### config.mk
export PLATFORM = asap7
export DESIGN_NAME = motor_seq_ctrl
export DESIGN_NICKNAME = d
export VERILOG_FILES = /design/src/rtl/motor_seq_ctrl_pkg.sv /design/src/rtl/motor_seq_ctrl_timer.sv /design/src/rtl/motor_seq_ctrl.sv
export SDC_FILE = /design/constraint.sdc
export NUM_CORES = 1
export LEC_CHECK = 0
export ABC_AREA = 0
export ABC_CLOCK_PERIOD_IN_PS = 1380
export BUFFER_PORTS_ARGS = -buffer_cell BUFx4_ASAP7_75t_R
export CAP_MARGIN = 20
export CORE_MARGIN = 2
export CORE_UTILIZATION = 65
export CORNER = WC
export DETAILED_ROUTE_END_ITERATION = 10
export GPL_TIMING_DRIVEN = 1
export PLACE_DENSITY = 0.89
export SLEW_MARGIN = 10
export SYNTH_ARGS = -nofsm -noshare
export SYNTH_HDL_FRONTEND = slang
export SYNTH_SLANG_ARGS = --single-unit
### constraint.sdc
# times in ps, capacitances in fF
create_clock -name div100_clk -period 1380 [get_ports div100_clk]
set_input_delay 69 -clock div100_clk [delete_from_list [all_inputs] [get_ports div100_clk]]
set_output_delay 69 -clock div100_clk [all_outputs]
set_load 2 [all_outputs]
### src/rtl/motor_seq_ctrl_pkg.sv
// Shared types and default widths for the motor command sequencer.
package motor_ctrl_pkg;

    typedef enum logic [1:0] {
        IDLE  = 2'd0,
        RUN   = 2'd1,
        DEAD  = 2'd2,
        FAULT = 2'd3
    } state_e;

    localparam int REP_W_DEF  = 8;
    localparam int WDOG_W_DEF = 22;
    localparam int SPEED_W    = 3;

endpackage

### src/rtl/motor_seq_ctrl_timer.sv
// Loadable saturating down-counter; expire_o is high while the count sits at zero.
module cyc_timer #(
    parameter int W = 22
) (
    input  logic         div100_clk,
    input  logic         s_rst_n,
    input  logic         clr_i,
    input  logic         load_i,
    input  logic [W-1:0] load_val_i,
    input  logic         dec_i,
    output logic         expire_o
);

    logic [W-1:0] cnt_q, cnt_d;

    always_ff @(posedge div100_clk or negedge s_rst_n) begin
        if (!s_rst_n) cnt_q <= '0;
        else          cnt_q <= cnt_d;
    end

    always_comb begin
        cnt_d = cnt_q;
        if (clr_i)                          cnt_d = '0;
        else if (load_i)                    cnt_d = load_val_i;
        else if (dec_i && (cnt_q != '0))    cnt_d = cnt_q - W'(1);
    end

    assign expire_o = (cnt_q == '0);

endmodule

### src/rtl/motor_seq_ctrl.sv
// Motion command sequencer feeding the PWM stage: repetition counting,
// dead-time on every stop/reversal, and a flag watchdog.
//
// state | meaning
// IDLE  | waiting for a command, cmd_ready high
// RUN   | PWM enabled, counting end-of-breath flags
// DEAD  | PWM disabled for the dead-time before resuming or finishing
// FAULT | flags stopped arriving; held until fault_clr
module motor_seq_ctrl
    import motor_ctrl_pkg::*;
#(
    parameter int DEADTIME_CYC = 50,
    parameter int WDOG_CYC     = 2100000,
    parameter int WDOG_W       = WDOG_W_DEF,
    parameter int REP_W        = REP_W_DEF
) (
    input  logic               div100_clk,
    input  logic               s_rst_n,
    input  logic               cmd_valid,
    output logic               cmd_ready,
    input  logic               cmd_dir,
    input  logic [SPEED_W-1:0] cmd_speed,
    input  logic [REP_W-1:0]   cmd_reps,
    input  logic               cmd_pingpong,
    input  logic               stop_req,
    input  logic               fault_clr,
    input  logic               pwm_flag,
    output logic               pwm_enable,
    output logic               pwm_direct,
    output logic [SPEED_W-1:0] pwm_cnt,
    output logic               busy,
    output logic               done,
    output logic               aborted,
    output logic               fault,
    output logic [REP_W-1:0]   reps_left
);

    state_e             state_q, state_d;
    logic               end_q, end_d;
    logic               abort_q, abort_d;
    logic               pp_q, pp_d;
    logic               reps_nz_q, reps_nz_d;
    logic               ready_q, ready_d;
    logic               busy_q, busy_d;
    logic               done_q, done_d;
    logic               aborted_q, aborted_d;
    logic               fault_q, fault_d;
    logic               en_q, en_d;
    logic               dir_q, dir_d;
    logic [SPEED_W-1:0] cnt_q, cnt_d;
    logic [REP_W-1:0]   reps_q, reps_d;

    logic wd_load, wd_dec, wd_exp;
    logic dt_load, dt_dec, dt_exp;
    logic end_now, abort_now;

    cyc_timer #(.W(WDOG_W)) u_wdog (
        .div100_clk (div100_clk),
        .s_rst_n    (s_rst_n),
        .clr_i      (state_q == FAULT),
        .load_i     (wd_load),
        .load_val_i (WDOG_W'(WDOG_CYC - 1)),
        .dec_i      (wd_dec),
        .expire_o   (wd_exp)
    );

    cyc_timer #(.W(WDOG_W)) u_dead (
        .div100_clk (div100_clk),
        .s_rst_n    (s_rst_n),
        .clr_i      (state_q == FAULT),
        .load_i     (dt_load),
        .load_val_i (WDOG_W'(DEADTIME_CYC - 1)),
        .dec_i      (dt_dec),
        .expire_o   (dt_exp)
    );

    always_ff @(posedge div100_clk or negedge s_rst_n) begin
        if (!s_rst_n) begin
            state_q   <= IDLE;
            end_q     <= 1'b0;
            abort_q   <= 1'b0;
            pp_q      <= 1'b0;
            reps_nz_q <= 1'b0;
            ready_q   <= 1'b1;
            busy_q    <= 1'b0;
            done_q    <= 1'b0;
            aborted_q <= 1'b0;
            fault_q   <= 1'b0;
            en_q      <= 1'b0;
            dir_q     <= 1'b0;
            cnt_q     <= '0;
            reps_q    <= '0;
        end else begin
            state_q   <= state_d;
            end_q     <= end_d;
            abort_q   <= abort_d;
            pp_q      <= pp_d;
            reps_nz_q <= reps_nz_d;
            ready_q   <= ready_d;
            busy_q    <= busy_d;
            done_q    <= done_d;
            aborted_q <= aborted_d;
            fault_q   <= fault_d;
            en_q      <= en_d;
            dir_q     <= dir_d;
            cnt_q     <= cnt_d;
            reps_q    <= reps_d;
        end
    end

    // A stop seen during a mid-sequence dead-time converts it into an abort.
    assign end_now   = end_q | stop_req;
    assign abort_now = abort_q | (stop_req & ~end_q);

    always_comb begin
        state_d   = state_q;
        end_d     = end_q;
        abort_d   = abort_q;
        pp_d      = pp_q;
        reps_nz_d = reps_nz_q;
        done_d    = 1'b0;
        aborted_d = 1'b0;
        fault_d   = fault_q;
        en_d      = en_q;
        dir_d     = dir_q;
        cnt_d     = cnt_q;
        reps_d    = reps_q;
        wd_load   = 1'b0;
        wd_dec    = 1'b0;
        dt_load   = 1'b0;
        dt_dec    = 1'b0;

        case (state_q)
            IDLE: begin
                if (cmd_valid) begin
                    dir_d     = cmd_dir;
                    cnt_d     = cmd_speed;
                    reps_d    = cmd_reps;
                    reps_nz_d = (cmd_reps != '0);
                    pp_d      = cmd_pingpong;
                    end_d     = 1'b0;
                    abort_d   = 1'b0;
                    en_d      = 1'b1;
                    wd_load   = 1'b1;
                    state_d   = RUN;
                end
            end
            RUN: begin
                if (stop_req) begin
                    en_d    = 1'b0;
                    end_d   = 1'b1;
                    abort_d = 1'b1;
                    dt_load = 1'b1;
                    state_d = DEAD;
                end else if (pwm_flag) begin
                    wd_load = 1'b1;
                    if (reps_nz_q && (reps_q == REP_W'(1))) begin
                        reps_d  = '0;
                        en_d    = 1'b0;
                        end_d   = 1'b1;
                        abort_d = 1'b0;
                        dt_load = 1'b1;
                        state_d = DEAD;
                    end else begin
                        if (reps_q != '0) reps_d = reps_q - REP_W'(1);
                        if (pp_q) begin
                            en_d    = 1'b0;
                            dir_d   = ~dir_q;
                            end_d   = 1'b0;
                            dt_load = 1'b1;
                            state_d = DEAD;
                        end
                    end
                end else if (wd_exp) begin
                    en_d    = 1'b0;
                    dir_d   = 1'b0;
                    cnt_d   = '0;
                    fault_d = 1'b1;
                    state_d = FAULT;
                end else begin
                    wd_dec = 1'b1;
                end
            end
            DEAD: begin
                if (dt_exp) begin
                    if (end_now) begin
                        done_d    = 1'b1;
                        aborted_d = abort_now;
                        end_d     = 1'b0;
                        abort_d   = 1'b0;
                        state_d   = IDLE;
                    end else begin
                        en_d    = 1'b1;
                        wd_load = 1'b1;
                        state_d = RUN;
                    end
                end else begin
                    dt_dec  = 1'b1;
                    end_d   = end_now;
                    abort_d = abort_now;
                end
            end
            FAULT: begin
                en_d  = 1'b0;
                dir_d = 1'b0;
                cnt_d = '0;
                if (fault_clr) begin
                    fault_d = 1'b0;
                    state_d = IDLE;
                end
            end
            default: state_d = IDLE;
        endcase

        ready_d = (state_d == IDLE);
        busy_d  = (state_d != IDLE);
    end

    assign cmd_ready  = ready_q;
    assign busy       = busy_q;
    assign done       = done_q;
    assign aborted    = aborted_q;
    assign fault      = fault_q;
    assign pwm_enable = en_q;
    assign pwm_direct = dir_q;
    assign pwm_cnt    = cnt_q;
    assign reps_left  = reps_q;

endmodule

==> results of run 1 <==
[placed cells by master, fill, tap and decap left out, types with 2 or more instances in the layout]
cell / n
OA211x2: 6
INVx1: 47
AND5x1: 4
OR4x2: 2
OAI22x1: 4
AND2x2: 39
AOI21x1: 17
NAND3x1: 4
TIEHIx1: 68
NOR2x1: 8
AND4x2: 2
AO21x1: 31
AO211x2: 2
XNOR2x2: 10
OR3x1: 15
OR4x1: 3
OA31x2: 7
AO32x1: 4
AO221x1: 2
OA21x2: 29
AO22x1: 5
AO31x2: 5
BUFx10: 3
AOI211x1: 7
AND3x1: 34
OR2x2: 4
BUFx4: 36
DFFASRHQNx1: 68
BUFx2: 10
AND4x1: 22
OAI21x1: 5
AND5x2: 2
NAND2x1: 24
INVx3: 2
[how the worst max path moves through the flow]
stage	cells past startpoint	end	startpoint	slack [ps]
after floorplan	9	u_wdog.cnt_q[14]$_DFFE_PN0P_	u_wdog.cnt_q[0]$_DFFE_PN0P_	923
after global placement	6	u_dead.cnt_q[9]$_DFFE_PN0P_	state_q[0]$_DFF_PN0_	824
after detailed placement	6	u_dead.cnt_q[1]$_DFFE_PN0P_	state_q[0]$_DFF_PN0_	811
after CTS	6	u_dead.cnt_q[9]$_DFFE_PN0P_	state_q[0]$_DFF_PN0_	806
after global routing	6	u_dead.cnt_q[1]$_DFFE_PN0P_	state_q[0]$_DFF_PN0_	779
final	6	u_dead.cnt_q[9]$_DFFE_PN0P_	state_q[0]$_DFF_PN0_	800
[Yosys cell counts (all sizes together), types with 2 or more instances]
library cell,number
AND2,40
AND3,35
AND4,24
AND5,6
AO21,31
AO211,2
AO22,5
AO221,2
AO31,5
AO32,4
AOI21,17
AOI211,7
BUF,24
DFFASRHQN,68
INV,48
NAND2,24
NAND3,4
NOR2,8
OA21,29
OA211,6
OA31,7
OAI21,5
OAI22,4
OR2,5
OR3,15
OR4,5
XNOR2,10
[per-layer routing]
layer / up-vias / track usage, %
M4: 24 / 3.39
M1: 1677 / -
M2: 2451 / 16.3
M5: 0 / 1.21
M7: - / 0
M6: 0 / 0
M3: 315 / 15.1
[cell type report]
type	count	area [sq um]
flip-flops and latches	68	25.8
tie cells	68	2.97
fillers	440	20.9
clock inverters	2	0.160
clock buffers	13	1.44
multi-input cells	302	33.2
inverters	48	2.13
well taps	70	2.04
repair buffers	37	3.75
[report_power, final]
group / switching [W] / internal [W] / leakage [nW]
registers: 0.0000143 / 0.0000557 / 145
logic: 0.0000648 / 0.0000563 / 552
clock network: 0.0000157 / 0.0000147 / 27.0
[through the flow]
step	util [%]	setup WS, ps	instance area, sq um
after floorplan	-	923	66.3
after global placement	75.6	824	69.8
after detailed placement	75.6	811	69.8
after CTS	77.3	806	71.4
after global routing	77.3	779	71.4
final	77.3	800	71.4
[cell families (layout without fill, tap and decap cells)]
group	Yosys count	after routing	synth area share, %
other	1	68	0.0690
AOI/OAI and AO/OA	125	125	24.4
buffers and inverters	72	100	6.97
and+or+nand+nor	167	167	25.4
DFF	68	68	40.7
xor gates and xnor gates	10	10	2.53
[flip-flops by register name, indices dropped and copies added (netlist names)]
| register | count |
|---|---|
| pwm_cnt | 3 |
| reps_nz_q | 1 |
| end_q | 1 |
| pp_q | 1 |
| pwm_direct | 1 |
| aborted | 1 |
| abort_q | 1 |
| u_dead.cnt_q | 22 |
| busy | 1 |
| u_wdog.cnt_q | 22 |
| pwm_enable | 1 |
| reps_left | 8 |
| state_q | 2 |
| done | 1 |
| fault | 1 |
| cmd_ready | 1 |
[worst reg2reg max path, delay by kind of cell, from the launching register on]
family | cells | stage delay (ps)
DFF | 1 | 88
and+or+nand+nor | 3 | 231
buffers and inverters | 2 | 160
AOI/OAI and AO/OA | 1 | 74
==> impl_metrics.json, run 1 <==
{
  "status": "finished clean",
  "drc": 0,
  "top_layer": "M5",
  "arrival_ps": 645,
  "yosys_warnings": 1,
  "maxCapViolations": 0,
  "min_path_type": "in -> reg",
  "grt_overflow_total": 0,
  "htreeDepth": 3,
  "cts_buffer_depth": 2,
  "grt_max_degree": 69,
  "fin_crit_sh_pct": 42.0,
  "cts_tree": "done",
  "cpPeakStageDelay_ps": 96,
  "report.power.total_w": 0.000222,
  "crit_family": "simple AND/OR/NAND/NOR gates",
  "r2r-end": "u_dead.cnt_q[9]$_DFFE_PN0P_",
  "antenna_left": 0,
  "start_util_pct": 68.6,
  "worst-path-buf-inv": 2,
  "maxSlewHeadroom_pct": 23.4,
  "track_usage_pct": 7.40,
  "nNetsFinal": 553,
  "numPortBuffers": 36,
  "skew_ps": 10.7,
  "async_flop_share_pct": 100,
  "drv_slew": 0,
  "avgViaCountPerCell": 7.35,
  "routed-wl-m3_microns": 598,
  "drt-initial-drc-count": 125,
  "grt_pass1_vias": 4151,
  "synth_seq_cells": 68,
  "die_w_microns": 13.9,
  "grt_pass1_wl_microns": 1940,
  "cts_root_buffer": "BUFx2",
  "m2_length_microns": 389,
  "fin_hold_ws_ps": 13.6,
  "finalHoldViolCount": 0,
  "start_kind": "flop",
  "place_congestion": 0.575,
  "die_y_microns": 13.9,
  "path_cells": "BUFx2, INVx1, AND2x2, AO221x1, NOR2x1, AND3x1",
  "hold_start": "cmd_pingpong",
  "timing.setup.tns_ps": 0,
  "rows": 35,
  "critPathMaxFanout": 21,
  "dpl.hpwl_microns": 860,
  "worst_slew_pin_slew_ps": 245,
  "synth_ff_type": "DFFASRHQNx1",
  "dr.pass1.iters": 3,
  "fin_cells": 608,
  "yosys.area.top_type_share_pct": 40.7,
  "p_leak_nw": 723,
  "finalSetupViolations": 0,
  "clk_pin_slew_ps": 47,
  "numCtsBuffers": 9,
  "yosysTopAreaCell": "DFFASRHQNx1",
  "rsz0062_at_grt": "false",
  "syn2layout_area_growth_pct": 12.7,
  "dp_cells": 593,
  "route.detailed.wl_per_inst_microns": 1.90,
  "reg2reg_slack_ps": 800,
  "die-area_sq_um": 193,
  "wl_microns": 1150,
  "vias": 4467,
  "synth_area_sq_um": 63.4,
  "syn_area_per_cell_sq_um": 0.143,
  "postCtsResizedCells": 0,
  "holdPathStages": 2,
  "antenna_cells": 0,
  "ys_top_cells_by_area": "DFFASRHQNx1 (41%), AND2x2 (5.4%), AND3x1 (4.7%)",
  "whs_endpoint": "pp_q$_DFFE_PN0P_",
  "synth_cell_types": 39,
  "cts.hold.buffers_added": 0,
  "crit_type": "reg -> reg",
  "wl_m4_microns": 147,
  "netlist_instances": 443,
  "vdd_drop_max_v": 0.00126,
  "r2r_start": "state_q[0]$_DFF_PN0_",
  "min_period_ps": 580,
  "fmax_mhz": 1720,
  "ys_seq_area_share_pct": 40.7,
  "power_density_nw_per_um2": 3110,
  "cp_slowest_cell": "NOR2x1",
  "endpoint_kind": "flop",
  "clock-sinks": 68,
  "ios": 37,
  "clk_latency_ps": 95,
  "drive_gt1_share_pct": 30.7,
  "critPathRequiredTime_ps": 1445,
  "core_sq_um": 92.4,
  "cts_setup_buffers": 0,
  "r2r_cells": 6
}
Power figures use the tool's default switching activity.
==> inputs of run 2 (changes only) <==
- ABC_CLOCK_PERIOD_IN_PS: 1380 -> 530
- CORE_UTILIZATION: 65 -> 55
- PLACE_DENSITY: 0.89 -> 0.81
- clock period: 1380 -> 530 ps (I/O delays scaled with it)
==> impl_metrics.json, run 2 (synthesis results as in run 1) <==
{
  "status": "finished clean",
  "grt_overflow_total": 0,
  "critPathRequiredTime_ps": 594,
  "dr.pass1.iters": 4,
  "antenna_left": 0,
  "power_frac_clock_pct": 14.1,
  "route.detailed.wl_per_inst_microns": 1.85,
  "syn2layout_area_growth_pct": 17.0,
  "nNetsFinal": 585,
  "path_cells": "INVx1, AND2x2, AO221x1, NOR2x1, AND3x1",
  "clk_pin_slew_ps": 36,
  "p_leak_nw": 761,
  "grt_util_m4_pct": 2.22,
  "cpPeakStageDelay_ps": 121,
  "antenna_cells": 0,
  "power.switching_w": 0.000253,
  "vias": 4548,
  "power_density_nw_per_um2": 7980,
  "critPathMaxFanout": 17,
  "clock-sinks": 68,
  "fmax_mhz": 2010,
  "finalHoldViolCount": 0,
  "arrival_ps": 561,
  "die_y_microns": 14.7,
  "drc": 0,
  "dpl.hpwl_microns": 898,
  "start_util_pct": 56.6,
  "combPwrFrac_pct": 55.7,
  "cts_root_buffer": "BUFx4",
  "grt_use_m2_pct": 14.9,
  "clk_latency_ps": 93,
  "maxCapViolations": 0,
  "min_path_type": "in -> reg",
  "intPower_w": 0.000337,
  "worst-path-buf-inv": 1,
  "m3_usage_pct": 14.3,
  "core_sq_um": 112,
  "cts_buffer_depth": 2,
  "crit_type": "reg -> reg",
  "cts_setup_buffers": 0,
  "ios": 37,
  "worst_slew_pin_slew_ps": 181,
  "rows": 39,
  "rsz0062_at_grt": "false",
  "seqPwrFrac_pct": 30.2,
  "busiest_layer": "M2",
  "netSwitchingFraction_pct": 42.8,
  "grt_max_degree": 34,
  "min_period_ps": 496,
  "numPortBuffers": 36,
  "vdd_drop_max_v": 0.00350,
  "drt-initial-drc-count": 117,
  "endpoint_kind": "flop",
  "maxSlewHeadroom_pct": 43.5,
  "avgViaCountPerCell": 7.01,
  "drv_slew": 0,
  "track_usage_pct": 6.87,
  "crit_family": "simple AND/OR/NAND/NOR gates",
  "cp_slowest_cell": "DFFASRHQNx1",
  "start_kind": "flop",
  "wl_microns": 1200,
  "final_cell_mix": "DFFASRHQNx1 (68), TIEHIx1 (68), INVx1 (47)",
  "drive_gt1_share_pct": 34.7,
  "skew_ps": 6.85,
  "htreeDepth": 3,
  "timing.setup.tns_ps": 0,
  "grt_pass1_wl_microns": 1970,
  "die_w_microns": 14.7,
  "die-area_sq_um": 217,
  "place_congestion": 0.553,
  "cts_tree": "done",
  "numCtsBuffers": 9,
  "grt_pass1_vias": 4246,
  "finalCoreUtilization_pct": 66.2,
  "finalSetupViolations": 0,
  "fin_crit_sh_pct": 93.7
}
## run 2: changes by cell type in the layout (fill, tap and decap cells not counted), sizes merged
cell  delta
BUF     +30
INV      +3
## run 2: worst paths after layout
path	startpoint	end	slack, ps	depth (start not counted)
min in group asynchronous	s_rst_n	u_dead.cnt_q[0]$_DFFE_PN0P_	18	4
hold reg to reg	reps_left[6]$_DFFE_PN0P_	reps_left[6]$_DFFE_PN0P_	96	1
setup / recovery	state_q[0]$_DFF_PN0_	u_dead.cnt_q[9]$_DFFE_PN0P_	34	5
setup reg to reg	state_q[0]$_DFF_PN0_	u_dead.cnt_q[9]$_DFFE_PN0P_	34	5
max in group asynchronous	s_rst_n	u_dead.cnt_q[20]$_DFFE_PN0P_	364	5
hold / removal	cmd_valid	pp_q$_DFFE_PN0P_	11	3
## run 2: repair_timing
| item | in CTS | in global routing |
|---|---|---|
| hold buffers | 16 | 4 |
| resized for setup | 0 | 0 |
| endpoints found under the hold margin | 64 | 4 |
## run 2: cell type report
cell class / count / area (sq um)
Sequential cell: 68 / 25.8
Multi-Input combinational cell: 302 / 33.2
Inverter: 48 / 2.13
Timing Repair Buffer: 69 / 6.15
Clock inverter: 5 / 0.408
Tap cell: 78 / 2.27
Tie cell: 68 / 2.97
Clock buffer: 11 / 1.30
Fill cell: 572 / 37.8
## run 2: stage by stage
step | instance area [sq um] | instances | hold slack, ps | setup WS, ps | total power (W)
after detailed placement | 71.0 | 613 | 76.7 | 40.1 | 0.000508
final | 74.2 | 649 | 11.3 | 33.6 | 0.000592
after global routing | 74.2 | 649 | 9.76 | 18.5 | 0.000616
after global placement | 71.0 | 613 | 75.1 | 53.9 | 0.000502
after floorplan | 66.3 | 510 | -16.3 | 72.5 | 0.000455
after CTS | 73.9 | 645 | 0.187 | 35.8 | 0.000592
## run 2: tightest hold or removal path, cell delays in order
cell	delay [ps]
BUFx4	39
AND3x1	33
AO21x1	32
## run 2: metal layers
layer  vias up  wire length, microns  part of all wire (%)
M1        1742                     -                     -
M2        2510                   435                    36
M3         258                   611                    51
M4          38                   114                   9.5
M5           0                    41                   3.4
M6           0                     0                     0
M7           -                     0                     0
## run 2: power by group through the flow
stage | Sequential, W | Combinational (W) | Clock (W)
finish | 0.000179 | 0.000330 | 0.0000832
global route | 0.000182 | 0.000347 | 0.0000877
CTS | 0.000179 | 0.000330 | 0.0000837
detailed placement | 0.000181 | 0.000327 | 0
global placement | 0.000180 | 0.000322 | 0
floorplan | 0.000176 | 0.000280 | 0
==> inputs of run 3 (changes only) <==
- ABC_AREA: 0 -> unset
- ABC_CLOCK_PERIOD_IN_PS: 530 -> 426
- clock period: 530 -> 426 ps (I/O delays scaled with it)
==> impl_metrics.json, run 3 (synthesis results as in run 1) <==
{
  "status": "finished clean",
  "crit_start": "state_q[1]$_DFF_PN0_",
  "final_cell_mix": "BUFx2 (91), DFFASRHQNx1 (68), TIEHIx1 (68)",
  "grt_pass1_vias": 4512,
  "critPathRequiredTime_ps": 489,
  "clock-sinks": 68,
  "start_util_pct": 56.6,
  "htreeDepth": 3,
  "dpl.hpwl_microns": 965,
  "skew_ps": 6.77,
  "r2r-end": "end_q$_DFFE_PN0P_",
  "drv_slew": 0,
  "maxCapViolations": 0,
  "rsz0062_at_grt": "true",
  "clk_latency_ps": 92,
  "cts_buffer_depth": 2,
  "critPathMaxFanout": 7,
  "cp_slowest_cell": "DFFASRHQNx1",
  "clk_pin_slew_ps": 34,
  "min_path_type": "in -> reg",
  "vdd_drop_max_v": 0.00470,
  "drc": 0,
  "die_w_microns": 14.7,
  "die-area_sq_um": 217,
  "numPortBuffers": 36,
  "power_density_nw_per_um2": 9940,
  "drive_gt1_share_pct": 43.5,
  "grt_pass1_wl_microns": 2110,
  "p_leak_nw": 901,
  "route.detailed.wl_per_inst_microns": 1.85,
  "track_usage_pct": 7.38,
  "dp_slack_ps": -0.945,
  "fillerInstances": 542,
  "antenna_left": 0,
  "r2r_cells": 6,
  "grt_overflow_total": 0,
  "final.setup.worst_slack_ps": 2.31,
  "arrival_ps": 487,
  "avgViaCountPerCell": 6.92,
  "finalHoldViolCount": 0,
  "report.power.total_w": 0.000801,
  "drt-initial-drc-count": 100,
  "place_congestion": 0.548,
  "path_cells": "BUFx6f, BUFx2, OR2x4, OA211x2, NAND2x1, OA31x2",
  "worst_slew_pin_slew_ps": 146,
  "maxSlewHeadroom_pct": 54.4,
  "grt_max_degree": 48,
  "min_period_ps": 424,
  "fin_crit_sh_pct": 99.5,
  "ios": 37,
  "wl_microns": 1330,
  "finalCoreUtilization_pct": 71.9,
  "cp-endpoint": "end_q$_DFFE_PN0P_",
  "core_sq_um": 112,
  "crit_type": "reg -> reg",
  "final_common_cell": "BUFx2",
  "fmax_mhz": 2360,
  "timing.setup.tns_ps": 0,
  "antenna_cells": 0,
  "finalSetupViolations": 0,
  "nNetsFinal": 658,
  "numCtsBuffers": 9,
  "fin_hold_ws_ps": 8.44,
  "start_kind": "flop",
  "die_y_microns": 14.7,
  "vias": 4992,
  "cts_root_buffer": "BUFx4",
  "r2r_start": "state_q[1]$_DFF_PN0_",
  "reg2reg_slack_ps": 2,
  "syn2layout_area_growth_pct": 27.1,
  "endpoint_kind": "flop",
  "dr.pass1.iters": 4,
  "cpPeakStageDelay_ps": 111,
  "cts_tree": "done",
  "rows": 39
}
[run 3: cell count changes in the layout (fill, tap and decap cells not counted), sizes merged]
cell / change
BUF: +76
INV: -4
[run 3: per-stage QoR]
step / area [sq um] / cells
finish: 80.6 / 721
floorplan: 66.7 / 510
global route: 80.6 / 721
CTS: 79.1 / 705
global placement: 75.9 / 670
detailed placement: 75.9 / 670
[run 3: final cells by class]
class	instances	area [sq um]	share of cell area, %
repair buffers	142	12.1	15.0
clock inverters	1	0.0729	0.0905
clock buffers	14	1.59	1.97
flip-flops and latches	68	25.8	32.0
inverters	48	2.16	2.68
well taps	78	2.27	2.82
tie cells	68	2.97	3.69
multi-input cells	302	33.6	41.7
[run 3: timing repair]
action,in CTS,in global routing
setup endpoints to repair,6,18
setup buffers,0,14
gates cloned,0,1
hold buffers,20,1
endpoints found under the hold margin,60,1
pin swaps,0,3
[run 3: metal layers]
layer,track usage [%],wire length (microns),vias up
M7,0,0,-
M1,-,-,1886
M3,15.4,693,328
M2,16.1,452,2747
M6,0,0,0
M5,2.12,38,0
M4,2.31,147,31
[run 3: power by group]
group	switching (W)	internal (W)	total, W
logic	0.000253	0.000238	0.000492
registers	0.0000249	0.000181	0.000206
clock network	0.0000510	0.0000524	0.000103
[run 3: worst min path at each step]
stage                                              end  depth (start not counted)        start  slack [ps]
after detailed placement  u_dead.cnt_q[13]$_DFFE_PN0P_                          1      s_rst_n          67
final                                 pp_q$_DFFE_PN0P_                          3    cmd_valid           8
after global placement    u_dead.cnt_q[15]$_DFFE_PN0P_                          1      s_rst_n          68
after CTS                     reps_left[1]$_DFFE_PN0P_                          3  cmd_reps[1]         0.3
after global routing                  pp_q$_DFFE_PN0P_                          3    cmd_valid           2
after floorplan                    cmd_ready$_DFF_PN1_                          0      s_rst_n         -22
[run 3: critical path, delay by kind of cell, from the launching register on]
kind	cells	cell delay, ps
and+or+nand+nor	2	85
buffers and inverters	2	85
AOI/OAI and AO/OA	2	111
DFF	1	111
